[src/rtl/median_filter_pkg.sv]
// Shared definitions for the median filter and its writeback stage:
// output geometry helpers, FSM encoding and packed-byte bit order.
package median_filter_pkg;

    typedef enum logic {
        ST_IDLE   = 1'b0,
        ST_ACTIVE = 1'b1
    } state_t;

    // Bit 0 of a packed output byte holds the leftmost pixel of its group of 8.
    localparam bit PACK_LSB_LEFTMOST = 1'b1;

    function automatic int calc_out_w(input int image_width, input int window_size);
        return image_width - window_size + 1;
    endfunction

    function automatic int calc_out_h(input int image_height, input int window_size);
        return image_height - window_size + 1;
    endfunction

    function automatic int calc_bytes_per_row(input int out_w);
        return (out_w + 7) / 8;
    endfunction

endpackage

[src/rtl/pixel_packer.sv]
// Collects 1-bit pixels into bytes; o_byteValid/o_byte are combinational and
// describe the byte completed by the current shift, so the caller registers them.
module pixel_packer
    import median_filter_pkg::*;
(
    input  logic       clk,
    input  logic       reset,
    input  logic       i_clear,
    input  logic       i_shift,
    input  logic       i_bit,
    input  logic       i_flush,
    output logic       o_byteValid,
    output logic [7:0] o_byte
);

    logic [7:0] r_pack;
    logic [2:0] r_idx;
    logic [2:0] w_pos;
    logic [7:0] w_next;

    assign w_pos = PACK_LSB_LEFTMOST ? r_idx : (3'd7 - r_idx);

    always_comb begin
        w_next        = r_pack;
        w_next[w_pos] = i_bit;
    end

    assign o_byte      = w_next;
    assign o_byteValid = i_shift && ((r_idx == 3'd7) || i_flush);

    // A completed byte (full or flushed) restarts packing at bit 0, so a
    // partial byte never carries into the next row.
    always_ff @(posedge clk) begin
        if (reset || i_clear) begin
            r_pack <= '0;
            r_idx  <= '0;
        end else if (i_shift) begin
            if (o_byteValid) begin
                r_pack <= '0;
                r_idx  <= '0;
            end else begin
                r_pack <= w_next;
                r_idx  <= r_idx + 3'd1;
            end
        end
    end

endmodule

[src/rtl/median_writeback.sv]
// Writeback stage: places median results in raster order, packs rows into
// bytes for the output RAM and flags out-of-order coordinates.
module median_writeback
    import median_filter_pkg::*;
#(
    parameter int WINDOW_SIZE  = 3,
    parameter int IMAGE_WIDTH  = 240,
    parameter int IMAGE_HEIGHT = 180,
    parameter int ADDR_WIDTH   = 13
) (
    input  logic                  clk,
    input  logic                  reset,
    input  logic                  start,
    input  logic                  writeEnable,
    input  logic [7:0]            xMedianAddress,
    input  logic [7:0]            yMedianAddress,
    input  logic                  dataIn,
    output logic                  memWriteEnable,
    output logic [ADDR_WIDTH-1:0] memAddress,
    output logic [7:0]            memData,
    output logic                  busy,
    output logic                  frameDone,
    output logic                  sequenceError
);

    localparam int OUT_W         = calc_out_w(IMAGE_WIDTH, WINDOW_SIZE);
    localparam int OUT_H         = calc_out_h(IMAGE_HEIGHT, WINDOW_SIZE);
    localparam int BYTES_PER_ROW = calc_bytes_per_row(OUT_W);

    localparam logic [7:0]            LAST_X   = 8'(OUT_W - 1);
    localparam logic [7:0]            LAST_Y   = 8'(OUT_H - 1);
    localparam logic [ADDR_WIDTH-1:0] ROW_STEP = ADDR_WIDTH'(BYTES_PER_ROW);

    state_t                r_state;
    state_t                w_nextState;
    logic [7:0]            r_expX;
    logic [7:0]            r_expY;
    logic [ADDR_WIDTH-1:0] r_rowBase;

    logic                  w_accept;
    logic                  w_startFrame;
    logic                  w_rowEnd;
    logic                  w_frameEnd;
    logic                  w_mismatch;
    logic                  w_byteValid;
    logic [7:0]            w_byte;
    logic [ADDR_WIDTH-1:0] w_addr;

    assign w_accept     = (r_state == ST_ACTIVE) && writeEnable;
    assign w_startFrame = (r_state == ST_IDLE) && start;
    assign w_rowEnd     = (r_expX == LAST_X);
    assign w_frameEnd   = w_rowEnd && (r_expY == LAST_Y);
    assign w_mismatch   = (xMedianAddress != r_expX) || (yMedianAddress != r_expY);
    assign w_addr       = r_rowBase + ADDR_WIDTH'(r_expX[7:3]);

    always_ff @(posedge clk) begin
        if (reset) r_state <= ST_IDLE;
        else       r_state <= w_nextState;
    end

    always_comb begin
        w_nextState = r_state;
        case (r_state)
            ST_IDLE:   if (start) w_nextState = ST_ACTIVE;
            ST_ACTIVE: if (w_accept && w_frameEnd) w_nextState = ST_IDLE;
            default:   w_nextState = ST_IDLE;
        endcase
    end

    // Placement comes only from these counters; incoming coordinates are
    // compared against them but never steer where a pixel lands.
    always_ff @(posedge clk) begin
        if (reset || w_startFrame) begin
            r_expX    <= '0;
            r_expY    <= '0;
            r_rowBase <= '0;
        end else if (w_accept) begin
            if (w_rowEnd) begin
                r_expX    <= '0;
                r_expY    <= r_expY + 8'd1;
                r_rowBase <= r_rowBase + ROW_STEP;
            end else begin
                r_expX <= r_expX + 8'd1;
            end
        end
    end

    pixel_packer u_packer (
        .clk         (clk),
        .reset       (reset),
        .i_clear     (w_startFrame),
        .i_shift     (w_accept),
        .i_bit       (dataIn),
        .i_flush     (w_rowEnd),
        .o_byteValid (w_byteValid),
        .o_byte      (w_byte)
    );

    always_ff @(posedge clk) begin
        if (reset) begin
            memWriteEnable <= 1'b0;
            memAddress     <= '0;
            memData        <= '0;
            frameDone      <= 1'b0;
        end else begin
            memWriteEnable <= w_accept && w_byteValid;
            frameDone      <= w_accept && w_frameEnd;
            if (w_accept && w_byteValid) begin
                memAddress <= w_addr;
                memData    <= w_byte;
            end
        end
    end

    always_ff @(posedge clk) begin
        if (reset || w_startFrame)        sequenceError <= 1'b0;
        else if (w_accept && w_mismatch)  sequenceError <= 1'b1;
    end

    assign busy = (r_state == ST_ACTIVE);

endmodule

[config.mk]
export PLATFORM = asap7
export DESIGN_NAME = median_writeback
export DESIGN_NICKNAME = d
export VERILOG_FILES = /design/src/rtl/median_filter_pkg.sv /design/src/rtl/pixel_packer.sv /design/src/rtl/median_writeback.sv
export SDC_FILE = /design/constraint.sdc
export NUM_CORES = 1
export LEC_CHECK = 0
export BUFFER_PORTS_ARGS = -buffer_cell BUFx2_ASAP7_75t_R
export CORE_ASPECT_RATIO = 1.4
export CORE_MARGIN = 2
export CORE_UTILIZATION = 44
export CORNER = BC
export DETAILED_ROUTE_END_ITERATION = 8
export PLACE_DENSITY = 0.76
export SETUP_SLACK_MARGIN = 15.0
export SLEW_MARGIN = 10
export SYNTH_ARGS = -nofsm -noshare
export SYNTH_HDL_FRONTEND = slang
export SYNTH_SLANG_ARGS = --single-unit
[constraint.sdc]
# times in ps, capacitances in fF
create_clock -name clk -period 250 [get_ports clk]
set_clock_uncertainty 15 [all_clocks]
set_input_delay 62.5 -clock clk [delete_from_list [all_inputs] [get_ports clk]]
set_output_delay 62.5 -clock clk [all_outputs]
set_load 2 [all_outputs]
==> results.toml, run 1 <==
[worst_setup_path]
cp_slowest_cell = "DFFHQNx2"
start_kind = "flip-flop"
slowest_delay_ps = 49
cp-end-kind = "flip-flop"
worstPathRequired_ps = 273
r2r_cells = 7
crit_top_cell = "OR4x1"
reg2reg_from = "r_expX[5]"
cp_max_fo = 14
ff2ff_setup_slack_ps = 20
endpoint = "memAddress[11]"
r2r-end = "memAddress[11]"
crit_type = "flip-flop to flip-flop"
crit_path_start = "r_expX[5]"
cp.arrival_ps = 253
path_cells = "OR4x1 > OR4x1 > BUFx6f > OA21x2 > OR2x6 > INVx8 > AO32x1"

[clock_tree]
cts.sinks = 64
cts_tree = "done"
cts_made_buffers = 9
clk_latency_ps = 46
ctsHoldBuffers = 0
cts_root_buf = "BUFx4"
cts_max_path_buffers = 2
clkTransAtPathRegs_ps = 16
htreeDepth = 3

[cells_and_area]
fill_cells = 523
n_antenna_cell = 0
layout_commonest_cell = "DFFHQNx1"
nets = 431
utilization = 0.527
layout_common_cells = "DFFHQNx1 (63), BUFx2 (46), INVx1 (43), OR3x1 (24), XNOR2x2 (21)"
multi_input_area_sq_um = 25.6
stdcell_area_sq_um = 56.3
syn_to_final_growth_pct = 15.9
area.sequential_sq_um = 18.7
final_layout_size_suffix_gt1_frac = 0.413

[synth]
ys_seq_area_frac = 0.384
synth-seq-cells = 64
synth.net_count = 382
synthDistinctLibCells = 33
netlist_area_sq_um = 48.6
syn_inst = 360
postSynthAreaPerCell_sq_um = 0.135
yosysWarnings = 1

[die]
start_util = 0.455
die_h_microns = 16.4
die-area_sq_um = 212
core-area_sq_um = 107
io_pins = 46
row_count = 45
fp.dieW_microns = 12.9

[detailed_routing]
viasPerCell = 6.33
routed_wl_microns = 905
drc = 0
drtPass1Iterations = 4
wl_per_cell_microns = 1.80
vias = 3190
drtIter0Drc = 67
postRouteAntennaNets = 0

[flow_run]
drv_cap = 0

[placed_design]
hpwl_microns = 725
placement.io_buffers = 45
place_congestion = 0.556
place_ws_ps = 3.90
placed_cell_area_sq_um = 53.9

[sta]
maxSlewViolCount = 0
finalHoldViolations = 0
fin_crit_sh = 0.919
period_minus_slack_ps = 230
fmax_ghz = 4.35
hold_ws_ps = 17.8
setup-tns-final_ps = 0
slew-limit-headroom = 0.783
rsz0062_at_grt = "false"
worstMarginPinSlew_ps = 69.5
worst_slack_ps = 20.4
setup_violations = 0

[global_routing]
gr-usage-all-layers = 0.0536
first_global_vias = 3162
grt-ovfl-total = 0
grt_pass1_wl_microns = 1460
grt_start_max_net_pins = 30

[power]
irDropWorstVdd_mv = 4.44
cellLeakagePower_nw = 37.0
p_per_area_nw_per_um2 = 14600

[outcome]
status = "complete, no violations"

[worst_hold_path]
hold_class = "primary input to flip-flop"
==> Yosys cell counts <==
master | n | area (sq um)
AND4x1 | 1 | 0.102
XNOR2x2 | 21 | 3.37
OR2x2 | 6 | 0.525
AO21x1 | 7 | 0.612
AO22x1 | 2 | 0.262
AO221x1 | 1 | 0.146
OA21x2 | 11 | 1.12
INVx8 | 1 | 0.146
NOR2x1 | 9 | 0.787
FAx1 | 1 | 0.204
INVx1 | 45 | 1.97
AO32x1 | 9 | 1.05
OAI22x1 | 6 | 0.875
NAND2x1 | 15 | 1.31
OR2x6 | 1 | 0.175
OAI21x1 | 12 | 1.40
OA22x2 | 1 | 0.146
OR3x1 | 24 | 2.10
BUFx6f | 1 | 0.146
BUFx2 | 20 | 1.46
AO22x2 | 9 | 1.31
XOR2x2 | 15 | 2.41
BUFx12f | 2 | 0.525
OA211x2 | 2 | 0.233
AOI211x1 | 6 | 1.05
DFFHQNx1 | 64 | 18.7
AND2x2 | 19 | 1.66
AND3x1 | 20 | 1.75
OR5x1 | 7 | 0.816
MAJx2 | 1 | 0.131
BUFx3 | 2 | 0.175
OR4x1 | 15 | 1.53
AOI21x1 | 4 | 0.467
==> registers in the layout, indices dropped and copies added (netlist names) <==
register / flops
memAddress: 13
r_rowBase: 12
memData: 8
r_expX: 8
r_expY: 8
u_packer.r_pack: 8
u_packer.r_idx: 3
busy: 1
frameDone: 1
memWriteEnable: 1
sequenceError: 1
==> metrics by stage <==
| step | power, W | cells |
|---|---|---|
| final | 0.000820 | 504 |
| after global placement | 0.000449 | 487 |
| after detailed placement | 0.000450 | 487 |
| after floorplan | 0.000439 | 360 |
| after CTS | 0.000822 | 503 |
| after global routing | 0.000835 | 504 |
==> layer usage <==
layer	global-route usage	routed length (microns)	vias to the layer above
M7	0	0	-
M6	0	0	0
M5	0.0337	62	0
M4	0.0115	52	46
M3	0.114	476	137
M2	0.100	314	1685
M1	-	-	1322
==> cells by family after synthesis <==
logic type               count (synthesis)  synth area share
AO/OA/AOI/OAI                           70             0.178
XOR/XNOR                                36             0.119
adder cells (fa/ha/maj)                  2           0.00690
buffers and inverters                   71            0.0909
flip-flops                              64             0.384
AND/OR/NAND/NOR                        117             0.221
==> what timing repair did <==
action,4_1_cts,5_1_grt
setup endpoints to repair,2,2
pin swaps,0,1
gates resized for setup,1,0
setup buffers,0,1
==> critical path: cells and delay by family, from the launching register on <==
family / cells / cell delay, ps
AO/OA/AOI/OAI: 2 / 43
flip-flops: 1 / 49
AND/OR/NAND/NOR: 3 / 84
buffers and inverters: 2 / 28
==> report_power, final <==
part / internal, W / switching, W
Clock: 0.000237 / 0.000147
Combinational: 0.0000222 / 0.0000239
Sequential: 0.000387 / 0.00000195
==> worst min path at each step <==
stage	start	to	slack, ps	cells past startpoint
finish	reset	frameDone	18	2
global route	reset	frameDone	16	2
CTS	reset	frameDone	17	2
detailed placement	memData[0]	memData[0]	21	1
global placement	memData[4]	memData[4]	20	1
floorplan	memData[0]	memData[0]	19	1
==> layout make-up <==
type	count	area share
clock buffers	14	0.0393
inverters	46	0.0380
repair buffers	63	0.0872
multi-input cells	225	0.455
flip-flops and latches	64	0.332
well taps	90	0.0466
clock inverters	2	0.00259
No activity file was read; power rests on OpenSTA's default activity.
==> run 2: changes to the inputs <==
--- a/config.mk
+++ b/config.mk
@@ -6,11 +6,12 @@
 export NUM_CORES = 1
 export LEC_CHECK = 0
 export BUFFER_PORTS_ARGS = -buffer_cell BUFx2_ASAP7_75t_R
-export CORE_ASPECT_RATIO = 1.4
+export CORE_ASPECT_RATIO = 0.8
 export CORE_MARGIN = 2
 export CORE_UTILIZATION = 44
 export CORNER = BC
 export DETAILED_ROUTE_END_ITERATION = 8
+export GPL_TIMING_DRIVEN = 0
 export PLACE_DENSITY = 0.76
 export SETUP_SLACK_MARGIN = 15.0
 export SLEW_MARGIN = 10
==> run 2 against run 1 <==
Routed wire length up 6.0%. Global-route usage is 0.32 points higher. Core utilization grew 1.2 points. Die area fell by 0.31%. Combinational power up 5.6%. Final area grew 2.4%. Worst setup slack got worse by 6.6 ps. Highest routed layer unchanged.
==> results.toml, run 2 (synthesis gave the netlist of run 1 again) <==
[cells_and_area]
reg.largest.list = "memAddress (13), r_rowBase (12)"
stdcell_area_sq_um = 57.7
multi_input_area_sq_um = 25.6
syn_to_final_growth_pct = 18.6
final_cells = 505
regMostFlops = "memAddress"
layout_common_cells = "BUFx2 (61), DFFHQNx1 (61), INVx1 (43), OR3x1 (24), XNOR2x2 (21)"
n_antenna_cell = 0
fill_cells = 547
nets = 457
area.sequential_sq_um = 18.7
final_layout_size_suffix_gt1_frac = 0.449
largest_register_ffs = 13

[worst_setup_path]
r2r_cells = 8
ff2ff_setup_slack_ps = 14
path_cells = "OR4x1 > OR4x2 > OA21x2 > OR2x6 > BUFx12f > INVx8 > BUFx12f > AO22x2"
start_kind = "flip-flop"
cp.arrival_ps = 259
cp_slowest_cell = "DFFHQNx2"
reg2reg_from = "r_expX[5]"
slowest_delay_ps = 49
worstPathRequired_ps = 273
crit_path_start = "r_expX[5]"
cp_max_fo = 6
r2r-end = "memAddress[10]"
crit_type = "flip-flop to flip-flop"
crit_top_cell = "BUFx12f"
endpoint = "memAddress[10]"
cp-end-kind = "flip-flop"

[sta]
rsz0062_at_grt = "true"
finalHoldViolations = 0
fmax_ghz = 4.23
worstMarginPinSlew_ps = 60.8
hold_ws_ps = 18.8
maxSlewViolCount = 0
setup-tns-final_ps = 0
period_minus_slack_ps = 236
fin_crit_sh = 0.945
setup_violations = 0
slew-limit-headroom = 0.810

[detailed_routing]
vias = 3382
wl_per_cell_microns = 1.90
viasPerCell = 6.70
drtIter0Drc = 82
routed_wl_microns = 959
drc = 0
postRouteAntennaNets = 0
drtPass1Iterations = 4

[placed_design]
place_congestion = 0.565
hpwl_microns = 730
placed_cell_area_sq_um = 53.9
placement.io_buffers = 43
dp.cells = 471

[worst_hold_path]
hold_class = "primary input to flip-flop"
hold_path_depth = 2

[clock_tree]
clkTransAtPathRegs_ps = 15
cts_root_buf = "BUFx4"
htreeDepth = 3
clk_latency_ps = 46
cts.sinks = 64
cts_max_path_buffers = 2
cts_tree = "done"
cts_made_buffers = 9

[die]
io_pins = 46
die_h_microns = 13.4
die-area_sq_um = 211
start_util = 0.454
fp.dieW_microns = 15.8
core-area_sq_um = 107
row_count = 34

[power]
cellLeakagePower_nw = 40.8
p_per_area_nw_per_um2 = 12200
finalPower_w = 0.000705
irDropWorstVdd_mv = 3.34

[global_routing]
grt-ovfl-total = 0
grt_pass1_wl_microns = 1530
gr-usage-all-layers = 0.0568
grt_start_max_net_pins = 11
first_global_vias = 3182

[outcome]
status = "complete, no violations"

[flow_run]
drv_cap = 0
-- run 2: changes by cell type in the layout (fill, tap and decap cells not counted), sizes merged --
cell | before | now
BUF | 77 | 102
INV | 48 | 46
-- run 2: how the worst min path moves through the flow --
stage	end	slack, ps	from
after detailed placement	memData[3]	20	memData[3]
after global placement	memData[3]	20	memData[3]
final	frameDone	19	reset
after floorplan	memData[0]	19	memData[0]
after CTS	frameDone	19	reset
after global routing	frameDone	18	reset
-- run 2: area by class of cell --
| class | instances | area share |
|---|---|---|
| tap | 68 | 0.0344 |
| inverter | 46 | 0.0372 |
| multi-input combinational | 225 | 0.444 |
| timing repair buffer | 64 | 0.0908 |
| sequential | 64 | 0.324 |
| buffer | 25 | 0.0437 |
| clock buffer | 13 | 0.0253 |
-- run 2: report_power, final --
group / switching, W / internal [W]
registers: 0.00000190 / 0.000388
clock network: 0.000129 / 0.000137
logic: 0.0000250 / 0.0000237
-- run 2: per-layer routing --
| metal | GRT usage | part of all wire | vias to the layer above | wire [microns] |
|---|---|---|---|---|
| M2 | 0.132 | 0.42 | 1811 | 401 |
| M6 | 0 | 0 | 0 | 0 |
| M5 | 0.0147 | 0.020 | 0 | 19 |
| M1 | - | - | 1371 | - |
| M3 | 0.100 | 0.44 | 176 | 418 |
| M4 | 0.0319 | 0.13 | 24 | 120 |
| M7 | 0 | 0 | - | 0 |
-- run 2: per-stage QoR --
step	worst slack (ps)	utilization
6_report	13.7	0.539
5_1_grt	7.53	0.539
4_1_cts	11.4	0.530
3_5_place_dp	-10.2	0.503
3_3_place_gp	-8.14	0.503
2_1_floorplan	7.84	-
-- run 2: worst max-delay path: cells and delay by family, from the launching register on --
family / cells / cell delay [ps]
compound gates: 2 / 40
flops: 1 / 49
buf+inv: 3 / 32
simple gates: 3 / 90
-- run 2: what timing repair did --
action / 4_1_cts / 5_1_grt
hold buffers: 0 / 0
gates resized for setup: 3 / 9
setup buffers: 14 / 5
endpoints found under the hold margin: 0 / 0
endpoints found under the setup margin: 22 / 23
cloned: 1 / 1
pin swaps: 9 / 11
==> run 3: changes to the inputs <==
--- a/config.mk
+++ b/config.mk
@@ -5,7 +5,7 @@
 export SDC_FILE = /design/constraint.sdc
 export NUM_CORES = 1
 export LEC_CHECK = 0
-export BUFFER_PORTS_ARGS = -buffer_cell BUFx2_ASAP7_75t_R
+export BUFFER_PORTS_ARGS = -buffer_cell BUFx3_ASAP7_75t_R
 export CORE_ASPECT_RATIO = 0.8
 export CORE_MARGIN = 2
 export CORE_UTILIZATION = 44
@@ -17,4 +17,6 @@
 export SLEW_MARGIN = 10
 export SYNTH_ARGS = -nofsm -noshare
 export SYNTH_HDL_FRONTEND = slang
+export SYNTH_HIERARCHICAL = 1
+export SYNTH_MINIMUM_KEEP_SIZE = 0
 export SYNTH_SLANG_ARGS = --single-unit
==> run 3 against run 2 <==
The flow now finishes with violations (setup timing). Non-clock buffer count shrank 10. Synthesized cell count grew 6.1%. Hold slack gained 3.3 ps. Register-to-register slack lost 40 ps. Combinational power grew 24%. Routed wire length grew 4.9%. Via count grew 6.1%. Largest cell class unchanged.
==> results.toml, run 3 <==
[synth]
yosysWarnings = 33
synth_comb_area_leader = "simple AND/OR/NAND/NOR gates"
synthTopCellsByArea = "DFFHQNx1 (38%), XOR2x2 (8.7%), OR2x2 (4.6%), INVx1 (4.2%), OA211x2 (4.2%)"
netlist_area_sq_um = 49.5
syn_inst = 382
synth_adder_area_share = 0.0147
synth-xor-area-share = 0.100
yosys.area_share.simple = 0.279
synth_compound_area_frac = 0.150
synthArstFlopShare = 0
synth-seq-cells = 64
postSynthAreaPerCell_sq_um = 0.130
synth_top_cell_by_area = "DFFHQNx1"
synth.net_count = 404
synth_common_cells = "DFFHQNx1 (64), INVx1 (48), XOR2x2 (27)"
synthDistinctLibCells = 37
synth_top_area_share = 0.377
ys_seq_area_frac = 0.377
synth.most_common_cell = "DFFHQNx1"
synth_flop_cell = "DFFHQNx1"

[die]
die-area_sq_um = 214
fp.dieW_microns = 15.9
io_pins = 46
die_h_microns = 13.5
core-area_sq_um = 108
row_count = 34
start_util = 0.458

[cells_and_area]
final_layout_size_suffix_gt1_frac = 0.464
final_cells = 525
multi_input_area_sq_um = 27.3
n_antenna_cell = 0
reg.largest.list = "memAddress (13), r_rowBase (12)"
layout_common_cells = "DFFHQNx1 (63), BUFx3 (57), INVx1 (45), XOR2x2 (27), OR2x2 (26)"
fill_cells = 534
nets = 474
regMostFlops = "memAddress"
syn_to_final_growth_pct = 19.7
area.sequential_sq_um = 18.7
layout_commonest_cell = "DFFHQNx1"
largest_register_ffs = 13

[detailed_routing]
routed_wl_microns = 1010
postRouteAntennaNets = 0
drtPass1Iterations = 4
vias = 3587
drc = 0
viasPerCell = 6.83
wl_per_cell_microns = 1.92
drtIter0Drc = 58

[worst_setup_path]
worstPathRequired_ps = 273
path_cells = "BUFx6f > OR4x1 > OR5x2 > BUFx6f > INVx4 > INVx3 > AO21x2 > INVx2 > AND3x4 > BUFx6f > AND3x1 > AO221x1"
ff2ff_setup_slack_ps = -26
cp-end-kind = "flip-flop"
cp_num_buf_inv = 6
r2r_cells = 12
crit_family = "simple AND/OR/NAND/NOR gates"
cp_slowest_cell = "OR5x2"
slowest_delay_ps = 41
crit_type = "flip-flop to flip-flop"
cp.arrival_ps = 299
start_kind = "flip-flop"
crit_top_cell = "BUFx6f"
cp_max_fo = 8
r2r-end = "memAddress[12]"
reg2reg_from = "r_expX[3]"

[sta]
setup-tns-final_ps = -507
finalHoldViolations = 0
maxSlewViolCount = 0
worst_slack_ps = -26.1
rsz0062_at_grt = "true"
fin_crit_sh = 1.10
fmax_ghz = 3.62
setup_violations = 29
period_minus_slack_ps = 276
hold_ws_ps = 22.1
worstMarginPinSlew_ps = 49.8
slew-limit-headroom = 0.844

[power]
p_per_area_nw_per_um2 = 12800
cellLeakagePower_nw = 42.7
irDropWorstVdd_mv = 3.33
finalPower_w = 0.000760

[clock_tree]
ctsHoldBuffers = 0
clk_latency_ps = 46
htreeDepth = 3
cts_made_buffers = 9
cts_max_path_buffers = 2
cts.sinks = 64
cts_root_buf = "BUFx4"
clkTransAtPathRegs_ps = 16
cts_tree = "done"

[outcome]
violations = "setup timing"
status = "complete, but fails checks"

[global_routing]
first_global_vias = 3290
grt_start_max_net_pins = 11
grt-ovfl-total = 0
gr-usage-all-layers = 0.0579
grt_pass1_wl_microns = 1600

[placed_design]
place_congestion = 0.539
dp.cells = 494
place_ws_ps = -60.7
placement.io_buffers = 44
hpwl_microns = 758

[worst_hold_path]
min_to = "sequenceError"
hold_start = "sequenceError"
hold_class = "flip-flop to flip-flop"
hold_path_depth = 1

[flow_run]
drv_cap = 0
-- run 3: logic make-up (layout without fill, tap and decap cells) --
kind of cell               after synthesis  in the layout
and+or+nand+nor                        149            149
xor gates and xnor gates                31             31
adders and majority gates                5              5
buffers and inverters                   69            144
AOI/OAI and AO/OA                       64             64
DFF                                     64             64
-- run 3: what timing repair did --
item,CTS,global route
pin swaps,12,17
endpoints found under the setup margin,26,34
resized for setup,10,5
setup buffers,10,5
-- run 3: worst max path at each step --
stage	cells past startpoint	start	end
5_1_grt	12	r_expX[3]	memAddress[12]
3_3_place_gp	12	r_expX[3]	memAddress[12]
3_5_place_dp	12	r_expX[3]	memAddress[12]
4_1_cts	12	r_expX[3]	memAddress[12]
6_report	12	r_expX[3]	memAddress[12]
2_1_floorplan	12	r_expX[3]	memAddress[12]
-- run 3: area by class of cell --
class,instances,area share
sequential,64,0.315
inverter,49,0.0379
clock inverter,1,0.00123
timing repair buffer,59,0.0895
clock buffer,15,0.0298
multi-input combinational,249,0.461
buffer,20,0.0325
tap,68,0.0334
-- run 3: power breakdown --
| group | switching, W | internal [W] | leakage (nW) |
|---|---|---|---|
| logic | 0.0000314 | 0.0000288 | 30.7 |
| registers | 0.00000194 | 0.000388 | 10.6 |
| clock network | 0.000140 | 0.000170 | 1.45 |
| total | 0.000173 | 0.000587 | 42.7 |
-- run 3: layer usage --
| layer | routed length (microns) | global-route usage | share of wire |
|---|---|---|---|
| M7 | 0 | 0 | 0 |
| M6 | 0 | 0 | 0 |
| M5 | 25 | 0.0151 | 0.025 |
| M4 | 130 | 0.0321 | 0.13 |
| M3 | 428 | 0.101 | 0.43 |
| M2 | 421 | 0.137 | 0.42 |
-- run 3: metrics by stage --
stage          area [sq um]  utilization
6_report               59.3        0.549
5_1_grt                59.3        0.549
4_1_cts                58.7        0.543
3_5_place_dp           55.6        0.515
3_3_place_gp           55.6        0.515
2_1_floorplan          49.8            -
